**config.mk**
```make
export PLATFORM = ihp-sg13g2
export DESIGN_NAME = fc_neuron_engine
export DESIGN_NICKNAME = d
export VERILOG_FILES = /design/src/rtl/fc_pkg.sv /design/src/rtl/exact_16bit_mult.sv /design/src/rtl/fc_requant.sv /design/src/rtl/fc_neuron_engine.sv
export SDC_FILE = /design/constraint.sdc
export NUM_CORES = 2
export LEC_CHECK = 0
export ABC_AREA = 0
export BUFFER_PORTS_ARGS = -buffer_cell sg13g2_buf_2
export CAP_MARGIN = 20
export CORE_ASPECT_RATIO = 0.9
export CORE_UTILIZATION = 25
export CTS_CLUSTER_DIAMETER = 60
export DETAILED_ROUTE_END_ITERATION = 12
export GPL_TIMING_DRIVEN = 0
export PLACE_DENSITY_LB_ADDON = 0.12
export SETUP_SLACK_MARGIN = 0.05
export SYNTH_ARGS = -nofsm -noshare
export SYNTH_HDL_FRONTEND = slang
export SYNTH_SLANG_ARGS = --single-unit
```
**constraint.sdc**
```tcl
create_clock -name i_clk -period 18.3 [get_ports i_clk]
set_clock_uncertainty 0.05 [all_clocks]
set_input_delay 0 -clock i_clk [delete_from_list [all_inputs] [get_ports i_clk]]
set_output_delay 0 -clock i_clk [all_outputs]
set_load 0.1 [all_outputs]
```
**src/rtl/fc_pkg.sv**
```systemverilog
// Shared types and constants for the fully-connected neuron engine.
// Optional output saturation is selected with the OUT_SAT_EN macro (see fc_requant).
package fc_pkg;

   typedef enum logic [2:0] {
      ST_IDLE  = 3'd0,
      ST_ACCUM = 3'd1,
      ST_REQ1  = 3'd2,
      ST_REQ2  = 3'd3,
      ST_OUT   = 3'd4
   } fc_state_e;

   localparam int ACC_W_DEF  = 32;
   // Effective right shift is SHIFT_BASE - quant_shift, legal only in [TS_MIN, TS_MAX].
   localparam int SHIFT_BASE = 31;
   localparam int TS_MIN     = 1;
   localparam int TS_MAX     = 62;

endpackage

```
**src/rtl/exact_16bit_mult.sv**
```systemverilog
// Exact signed 16x16 -> 32-bit multiplier used by the MAC datapath.
module exact_16bit_mult (
   input  logic signed [15:0] i_a,
   input  logic signed [15:0] i_b,
   output logic signed [31:0] o_z
);

   always_comb begin
      o_z = 32'(i_a) * 32'(i_b);
   end

endmodule

```
**src/rtl/fc_requant.sv**
```systemverilog
// Requantization: relu, 64-bit scale, rounded arithmetic shift, output zero point.
// Defining OUT_SAT_EN clamps the result to [-128,127] before the byte is taken.
module fc_requant
   import fc_pkg::*;
#(
   parameter int ACC_W = ACC_W_DEF
) (
   input  logic                    i_clk,
   input  logic                    i_rst_n,
   input  logic                    i_ld_p,
   input  logic                    i_ld_out,
   input  logic signed [ACC_W-1:0] i_acc,
   input  logic                    i_relu_en,
   input  logic signed [31:0]      i_quant_mult,
   input  logic signed [31:0]      i_quant_shift,
   input  logic signed [7:0]       i_out_zp,
   output logic [7:0]              o_out,
   output logic                    o_cfg_err
);

   logic signed [ACC_W-1:0] relu_acc;
   logic signed [63:0]      p64_d, p64_q;
   logic signed [33:0]      ts;
   logic                    ts_ok;
   logic [5:0]              ts6;
   logic signed [63:0]      rnd, biased, shifted;
   logic [7:0]              res8;
   logic [7:0]              out_d, out_q;
   logic                    err_d, err_q;
`ifdef OUT_SAT_EN
   logic signed [63:0]      res;
`endif

   always_comb begin
      relu_acc = (i_relu_en && i_acc[ACC_W-1]) ? '0 : i_acc;
      p64_d    = i_ld_p ? (64'(relu_acc) * 64'(i_quant_mult)) : p64_q;
   end

   // Shift amount is range-checked on its full width so wild quant_shift values cannot alias.
   always_comb begin
      ts      = 34'(SHIFT_BASE) - 34'(i_quant_shift);
      ts_ok   = (ts >= 34'(TS_MIN)) && (ts <= 34'(TS_MAX));
      ts6     = ts[5:0];
      rnd     = 64'sd1 <<< (ts6 - 6'd1);
      biased  = p64_q + rnd;
      shifted = biased >>> ts6;
`ifdef OUT_SAT_EN
      res = shifted + 64'(i_out_zp);
      if (res > 64'sd127)
         res8 = 8'h7f;
      else if (res < -64'sd128)
         res8 = 8'h80;
      else
         res8 = 8'(res);
`else
      res8 = 8'(shifted + 64'(i_out_zp));
`endif
   end

   always_comb begin
      out_d = out_q;
      err_d = err_q;
      if (i_ld_out) begin
         out_d = ts_ok ? res8 : i_out_zp;
         err_d = !ts_ok;
      end
   end

   always_ff @(posedge i_clk or negedge i_rst_n) begin
      if (!i_rst_n) begin
         p64_q <= '0;
         out_q <= '0;
         err_q <= 1'b0;
      end else begin
         p64_q <= p64_d;
         out_q <= out_d;
         err_q <= err_d;
      end
   end

   assign o_out     = out_q;
   assign o_cfg_err = err_q;

endmodule

```
**src/rtl/fc_neuron_engine.sv**
```systemverilog
// Streaming MAC neuron: accumulates zero-point-corrected products, then requantizes.
// Output saturation is optional via the OUT_SAT_EN macro (applied inside fc_requant).
module fc_neuron_engine
   import fc_pkg::*;
#(
   parameter int ACC_W = ACC_W_DEF,
   parameter int CNT_W = 16
) (
   input  logic                    i_clk,
   input  logic                    i_rst_n,
   input  logic signed [7:0]       i_in_zp,
   input  logic signed [7:0]       i_out_zp,
   input  logic signed [7:0]       i_flt_zp,
   input  logic signed [31:0]      i_quant_mult,
   input  logic signed [31:0]      i_quant_shift,
   input  logic                    i_relu_en,
   input  logic                    i_in_valid,
   output logic                    o_in_ready,
   input  logic signed [7:0]       i_act,
   input  logic signed [7:0]       i_wgt,
   input  logic                    i_last,
   input  logic signed [ACC_W-1:0] i_bias,
   output logic                    o_out_valid,
   input  logic                    i_out_ready,
   output logic [7:0]              o_out,
   output logic                    o_cfg_err,
   output logic [CNT_W-1:0]        o_beat_cnt,
   output fc_state_e               o_dbg_state
);

   // Handshake: a transfer happens on a rising edge where valid and ready are both 1;
   // the producer holds its payload stable while valid is high and ready is low.

   fc_state_e               state_q, state_d;
   logic                    accept, first_beat;
   logic                    ld_p, ld_out;

   logic signed [7:0]       in_zp_q, out_zp_q, flt_zp_q;
   logic signed [31:0]      mult_q, shift_q;
   logic                    relu_q;
   logic signed [7:0]       in_zp_eff, flt_zp_eff;

   logic signed [8:0]       op_a, op_b;
   logic signed [31:0]      prod32;
   logic signed [ACC_W-1:0] acc_base, acc_sum, acc_d, acc_q;
   logic [CNT_W-1:0]        cnt_d, cnt_q;
   logic                    req_err;

   // ---------------- FSM: state register
   always_ff @(posedge i_clk or negedge i_rst_n) begin
      if (!i_rst_n)
         state_q <= ST_IDLE;
      else
         state_q <= state_d;
   end

   // ---------------- FSM: next state
   always_comb begin
      state_d = state_q;
      case (state_q)
         ST_IDLE:  if (accept) state_d = i_last ? ST_REQ1 : ST_ACCUM;
         ST_ACCUM: if (accept && i_last) state_d = ST_REQ1;
         ST_REQ1:  state_d = ST_REQ2;
         ST_REQ2:  state_d = ST_OUT;
         ST_OUT:   if (i_out_ready) state_d = ST_IDLE;
         default:  state_d = ST_IDLE;
      endcase
   end

   // ---------------- FSM: outputs
   always_comb begin
      o_in_ready  = (state_q == ST_IDLE) || (state_q == ST_ACCUM);
      o_out_valid = (state_q == ST_OUT);
      ld_p        = (state_q == ST_REQ1);
      ld_out      = (state_q == ST_REQ2);
   end

   assign accept      = i_in_valid && o_in_ready;
   assign first_beat  = accept && (state_q == ST_IDLE);
   assign o_dbg_state = state_q;

   // The first beat uses live zero points since the latched copy only lands on that edge.
   always_comb begin
      in_zp_eff  = (state_q == ST_IDLE) ? i_in_zp  : in_zp_q;
      flt_zp_eff = (state_q == ST_IDLE) ? i_flt_zp : flt_zp_q;
      op_a       = $signed({i_act[7], i_act}) - $signed({in_zp_eff[7], in_zp_eff});
      op_b       = $signed({i_wgt[7], i_wgt}) - $signed({flt_zp_eff[7], flt_zp_eff});
   end

   exact_16bit_mult u_mult (
      .i_a (16'(op_a)),
      .i_b (16'(op_b)),
      .o_z (prod32)
   );

   always_comb begin
      acc_base = (state_q == ST_IDLE) ? '0 : acc_q;
      acc_sum  = acc_base + ACC_W'(prod32) + (i_last ? i_bias : '0);
      acc_d    = accept ? acc_sum : acc_q;
   end

   always_comb begin
      cnt_d = cnt_q;
      if (first_beat)
         cnt_d = CNT_W'(1);
      else if (accept && !(&cnt_q))
         cnt_d = cnt_q + CNT_W'(1);
   end

   always_ff @(posedge i_clk or negedge i_rst_n) begin
      if (!i_rst_n) begin
         acc_q    <= '0;
         cnt_q    <= '0;
         in_zp_q  <= '0;
         out_zp_q <= '0;
         flt_zp_q <= '0;
         mult_q   <= '0;
         shift_q  <= '0;
         relu_q   <= 1'b0;
      end else begin
         acc_q <= acc_d;
         cnt_q <= cnt_d;
         if (first_beat) begin
            in_zp_q  <= i_in_zp;
            out_zp_q <= i_out_zp;
            flt_zp_q <= i_flt_zp;
            mult_q   <= i_quant_mult;
            shift_q  <= i_quant_shift;
            relu_q   <= i_relu_en;
         end
      end
   end

   assign o_beat_cnt = cnt_q;

   fc_requant #(.ACC_W(ACC_W)) u_requant (
      .i_clk         (i_clk),
      .i_rst_n       (i_rst_n),
      .i_ld_p        (ld_p),
      .i_ld_out      (ld_out),
      .i_acc         (acc_q),
      .i_relu_en     (relu_q),
      .i_quant_mult  (mult_q),
      .i_quant_shift (shift_q),
      .i_out_zp      (out_zp_q),
      .o_out         (o_out),
      .o_cfg_err     (req_err)
   );

   assign o_cfg_err = req_err && o_out_valid;

endmodule

```
Word-level counts from Yosys, hierarchy flattened
Cells that the tools add are included.
{"block": "word_totals", "reg_bits": 213, "latchBits": 0, "ramBits": 0, "rom_bits": 0, "inputBits": 142, "out_inout_bits": 30, "word_cells": 61, "memories": 0}
{"block": "classes", "addsub": 9, "multipliers": 2, "div": 0, "magnitude_cmp": 2, "eq_ne": 7, "shift": 2, "muxes": 13, "n_bitwise": 0, "reduce_logical": 14}
{"op": "$mux 32", "count": 3}
{"op": "$add 32x32->32", "count": 2}
{"op": "$add 64x64->64", "count": 1}
{"op": "$mul 32x32->64", "count": 1}
{"op": "$sshl 2x6->64 const A", "count": 1}
{"op": "$sshr 64x6->8", "count": 1}
{"op": "$ge 34x2->1 const B", "count": 1}
{"op": "$le 34x7->1 const B", "count": 1}
{"op": "$sub 6x32->33 const A", "count": 1}
{"op": "$mux 16", "count": 2}
{"op": "$mux 8", "count": 3}
{"op": "$mul 9x9->18", "count": 1}
{"op": "$sub 8x8->9", "count": 2}
{"op": "$add 16x1->16 const B", "count": 1}
{"op": "$reduce_and 16->1", "count": 1}
{"op": "$pmux 3 s5", "count": 1}
{"op": "$mux 3", "count": 3}
{"op": "$add 8x8->8", "count": 1}
{"op": "$logic_and 1x1->1", "count": 7}
{"op": "$eq 3x2->1 const B", "count": 2}
{"op": "$sub 6x1->6 const B", "count": 1}
{"op": "$ne 2x2->1 const B", "count": 2}
{"op": "$eq 3x1->1 const B", "count": 1}
{"op": "$eq 3x3->1 const B", "count": 1}
{"op": "other kinds (7)", "count": 8}

Logic depth before layout (Yosys ltp)
{"block": "logic_depth", "ltp_word": 7, "mapped_depth": 66, "depth_no_buf": 45}

Hierarchy
Synthesis repeated with hierarchy kept, for this count alone.
{"block": "hier_totals", "cells_unflattened": 15332, "area_unflattened_um2": 168694.1}
{"mod": "fc_requant", "n_inst": 1, "cells_each": 11814, "area_per_inst_um2": 126828.0, "seq_area_each_um2": 3576.2}
{"mod": "exact_16bit_mult", "n_inst": 1, "cells_each": 2317, "area_per_inst_um2": 23509.3, "seq_area_each_um2": 0.0}
{"mod": "fc_neuron_engine", "n_inst": 1, "cells_each": 1201, "area_per_inst_um2": 18356.9, "seq_area_each_um2": 6858.4}

Worst setup path before layout
OpenSTA, ideal clock, no wires.
{"block": "synth_timing", "kind": "register -> register", "startpoint": "reg state_q[0] (netlist: o_dbg_state[0])", "endpoint": "reg acc_q[31]", "setup_time_ps": 126, "t_arrival_ps": 7098, "t_required_ps": 18124, "setup_slack_ps": 11026, "stages_incl_launch_ff": 65, "n_path_buf": 19, "period_less_slack_ps": 7274, "path_cell_list": "dfrbpq_1 > buf_16 > nor3_2 > buf_8 > buf_8 > mux2_1 > buf_4 > a22oi_1 > nand3_1 > buf_4 > a221oi_1 > buf_4 > nand3_1 > buf_1 > a21o_1 > and3_1 > buf_4 > nor2_1 > [... 29 more ...] > nand2_2 > a221oi_1 > a221oi_1 > o21ai_1 > a21oi_2 > nor3_2 > or2_2 > o21ai_1 > a21oi_2 > buf_8 > o21ai_1 > a21o_1 > a221oi_1 > buf_2 > o21ai_1 > and2_1 > xnor2_1 > o21ai_1"}
{"block": "synth_via", "elab_chain_len": 6, "elab_cells_between_ends": 12, "cone_classes": "add/sub: 4; mul: 1; eq/ne: 1; mux: 3; reduce/logical: 3"}
{"item": "start, declared", "line": "fc_neuron_engine.sv:34", "rtl": "fc_state_e state_q, state_d;"}
{"item": "start signal, assigned", "line": "fc_neuron_engine.sv:54", "rtl": "state_q <= state_d;"}
{"item": "$logic_not 3->1"}
{"item": "$mux 8 (on tied branches)", "line": "fc_neuron_engine.sv:84, fc_neuron_engine.sv:85"}
{"item": "$sub 8x8->9 (on tied branches)", "line": "fc_neuron_engine.sv:86, fc_neuron_engine.sv:87"}
{"item": "$mul 9x9->18", "line": "exact_16bit_mult.sv:9", "rtl": "o_z = 32'(i_a) * 32'(i_b);"}
{"item": "$add 32x32->32 (2 in series)", "line": "fc_neuron_engine.sv:98", "rtl": "acc_sum = acc_base + ACC_W'(prod32) + (i_last ? i_bias : '0);"}
{"item": "end signal, assigned", "line": "fc_neuron_engine.sv:112", "rtl": "acc_q <= '0;"}
{"item": "end signal, assigned", "line": "fc_neuron_engine.sv:121", "rtl": "acc_q <= acc_d;"}
{"item": "end, declared", "line": "fc_neuron_engine.sv:45", "rtl": "logic signed [ACC_W-1:0] acc_base, acc_sum, acc_d, acc_q;"}
Parallel ways exist; a longest one is shown, timed or not.
A chain may end at the register's enable or synchronous reset.

Worst setup path after layout
{"block": "layout_timing", "startpoint": "reg acc_q[31]", "endpoint": "reg u_requant.p64_q[62]"}
{"block": "layout_via", "elab_chain_len": 3}
{"item": "$logic_and 1x1->1", "line": "fc_requant.sv:35", "rtl": "relu_acc = (i_relu_en && i_acc[ACC_W-1]) ? '0 : i_acc;"}
{"item": "$mux 32 *", "line": "fc_requant.sv:35"}
{"item": "$mul 32x32->64 *", "line": "fc_requant.sv:36", "rtl": "p64_d = i_ld_p ? (64'(relu_acc) * 64'(i_quant_mult)) : p64_q;"}
{"item": "end signal, assigned", "line": "fc_requant.sv:75", "rtl": "p64_q <= p64_d;"}
{"item": "end, declared", "line": "fc_requant.sv:22", "rtl": "logic signed [63:0] p64_d, p64_q;"}
Every way passes the cells marked *; elsewhere a longest branch is shown, timed or not.

==> out/metrics.yaml <==
outcome: "finished, final reports clean"
cts_tree: "done"
syn_inst: 13500
rsz0062_at_grt: "false"
postCtsSetupBuffers: 0
grt_max_degree: 9
synth_flop_cell: "dfrbpq_1"
wl_metal4_um: 45100
yosysTopAreaCell: "xnor2_1"
rows: 190
drive_gt1_share_pct: 6.19
synth_area_leaders: "xnor2_1 18%, nand2_1 12%, o21ai_1 8.6%, xor2_1 7.4%, dfrbpq_1 7.2%"
max-cap-violations: 0
initial_core_util_pct: 25.2
layout_min_cycle_time_ns: 15.54
grt_pass1_vias: 92500
reg2reg_depth: 72
min-delay-start: "i_bias[28]"
critPathMaxFanout: 8
fin_hold_ws_ns: 0.142
drc: 0
antenna_found_initial: 24
vias_per_cell: 6.53
overflow: 0
slew_violations: 0
holdPathStages: 7
gp_congestion: 0.547
syn_nets: 13700
crit_path_top_delay_cell: "buf_1"
r2r_start: "acc_q[31]"
clk_latency_ns: 0.36
yosysMostFrequentCell: "nand2_1"
crit_required_ns: 18.45
tap_cells: 0
synthTopCellsByCount: "2323 x nand2_1, 1777 x xnor2_1, 1374 x o21ai_1"
postCtsResizedCells: 0
hold_path.class: "input pin to register"
hpwlAfterDp_um: 539000
start_kind: "register"
clock_sinks: 213
ant_nets: 0
die_area_um2: 635000
synth_top_area_share_pct: 17.8
max-clock-path-buffers: 3
path_common_cell: "buf_1"
hold_path_end: "acc_q[28]"
routedLengthmetal2_um: 259000
fp.dieH_um: 758
cts_max_level: 3
synth_area_um2: 145000
slew_headroom_pct: 65.1
final_hold_viol_count: 0
first_pass_iters: 5
fin_setup_tns_ns: 0
crit_type: "register to register"
wl_per_cell_um: 42.0
slowest_delay_ns: 0.58
critical_path_arrival_ns: 15.69
seq_area_frac_synth_pct: 7.19
crit_path_end_kind: "register"
grt_use_total_pct: 12.1
final_nets: 14800
route.metal3.wl_um: 303000
io_pins: 172
r2r_setup_slack_ns: 2.76
worstMarginPinSlew_ns: 0.875
synth_cell_type_count: 44
top_layer: "Metal5"
ys_seq_elements: 213
fanout_violations: 0
die_width_um: 838
cts_root_buffer: "buf_16"
ys_warn_count: 1
fmax_mhz: 64.3
rr_endpoint: "u_requant.p64_q[62]"
drtIter0Drc: 7657
postSynthAreaPerCell_um2: 10.7
dr_total_vias: 95700
cts_made_buffers: 56
design.core.area_um2: 576000
finalCritPeriodShare_pct: 84.9
clk_pin_slew_ns: 0.02
totalWireLength_um: 617000
syn_to_final_growth_pct: 8.95
setup_violations: 0
io_buffers: 156
cts.hold.buffers_added: 169
grt_pass1_wl_um: 828000
## state kept, by name, summed over array words and instances, names as in the netlist
name                 count
acc_q                   32
o_dbg_state              3
o_beat_cnt              16
u_requant.o_out          8
relu_q                   1
u_requant.o_cfg_err      1
out_zp_q                 8
mult_q                  32
shift_q                 32
flt_zp_q                 8
u_requant.p64_q         64
in_zp_q                  8
## worst max path at each step
stage                    from                  end  slack [ns]
6_report            acc_q[31]  u_requant.p64_q[62]        2.76
5_1_grt             acc_q[31]  u_requant.p64_q[63]        1.94
3_5_place_dp        acc_q[31]  u_requant.p64_q[63]        2.96
4_1_cts             acc_q[31]  u_requant.p64_q[63]        2.97
2_1_floorplan  o_dbg_state[0]            acc_q[31]       11.03
3_3_place_gp        acc_q[31]  u_requant.p64_q[63]        8.34
## layout by cell type (no fill, tap or decap), drive strengths merged, types with 180 or more instances in the layout
master	synthesis	layout
inv	303	313
or2	227	227
a21o	302	302
nor2	1124	1124
nor3	217	217
nand2	2340	2340
nand3	326	326
mux2	217	217
buf	1734	2688
and2	337	337
o21ai	1374	1374
a21oi	915	915
xnor2	1777	1777
a22oi	299	299
xor2	736	736
nand2b	259	259
dfrbpq	213	213
nand4	180	180
## critical path, delay by kind of cell (launching register included)
kind	cells	cell delay, ns
flops	1	0.17
buf+inv	40	10.15
simple gates	7	0.75
compound gates	12	1.47
xor+xnor	13	2.71
## cell type report
| cell class | instances | area, um2 |
|---|---|---|
| Fill cell | 41500 | 418000 |
| Multi-Input combinational cell | 11300 | 116000 |
| Buffer | 1735 | 16700 |
| Sequential cell | 213 | 10400 |
| Timing Repair Buffer | 1042 | 9380 |
| Clock buffer | 81 | 3500 |
| Inverter | 303 | 1650 |
| Clock inverter | 10 | 87.1 |
| Antenna cell | 4 | 21.8 |
## cells by family after synthesis
family | Yosys count | share of synthesized area [%]
AO/OA/AOI/OAI | 3045 | 20.8
XOR/XNOR | 2513 | 25.1
buffers and inverters | 2038 | 12.7
flip-flops | 213 | 7.19
multiplexers | 228 | 3.01
AND/OR/NAND/NOR | 5491 | 31.2
## per-stage QoR
| stage | area, um2 | instances | worst slack, ns | utilization, % |
|---|---|---|---|---|
| after CTS | 158000 | 14700 | 2.97 | 27.4 |
| after global placement | 146000 | 13700 | 8.34 | 25.4 |
| after global routing | 158000 | 14700 | 1.94 | 27.4 |
| final | 158000 | 14700 | 2.76 | 27.4 |
| after floorplan | 145000 | 13500 | 11.03 | - |
| after detailed placement | 152000 | 14400 | 2.96 | 26.3 |
## metal layers
layer	GRT usage [%]	vias up
Metal1	-	46600
Metal2	24.6	45300
Metal3	21.9	3559
Metal5	0.459	-
Metal4	1.37	316
Power is not shown: default switching activity piles up to over one toggle a cycle in this logic, so the estimate is an artifact.
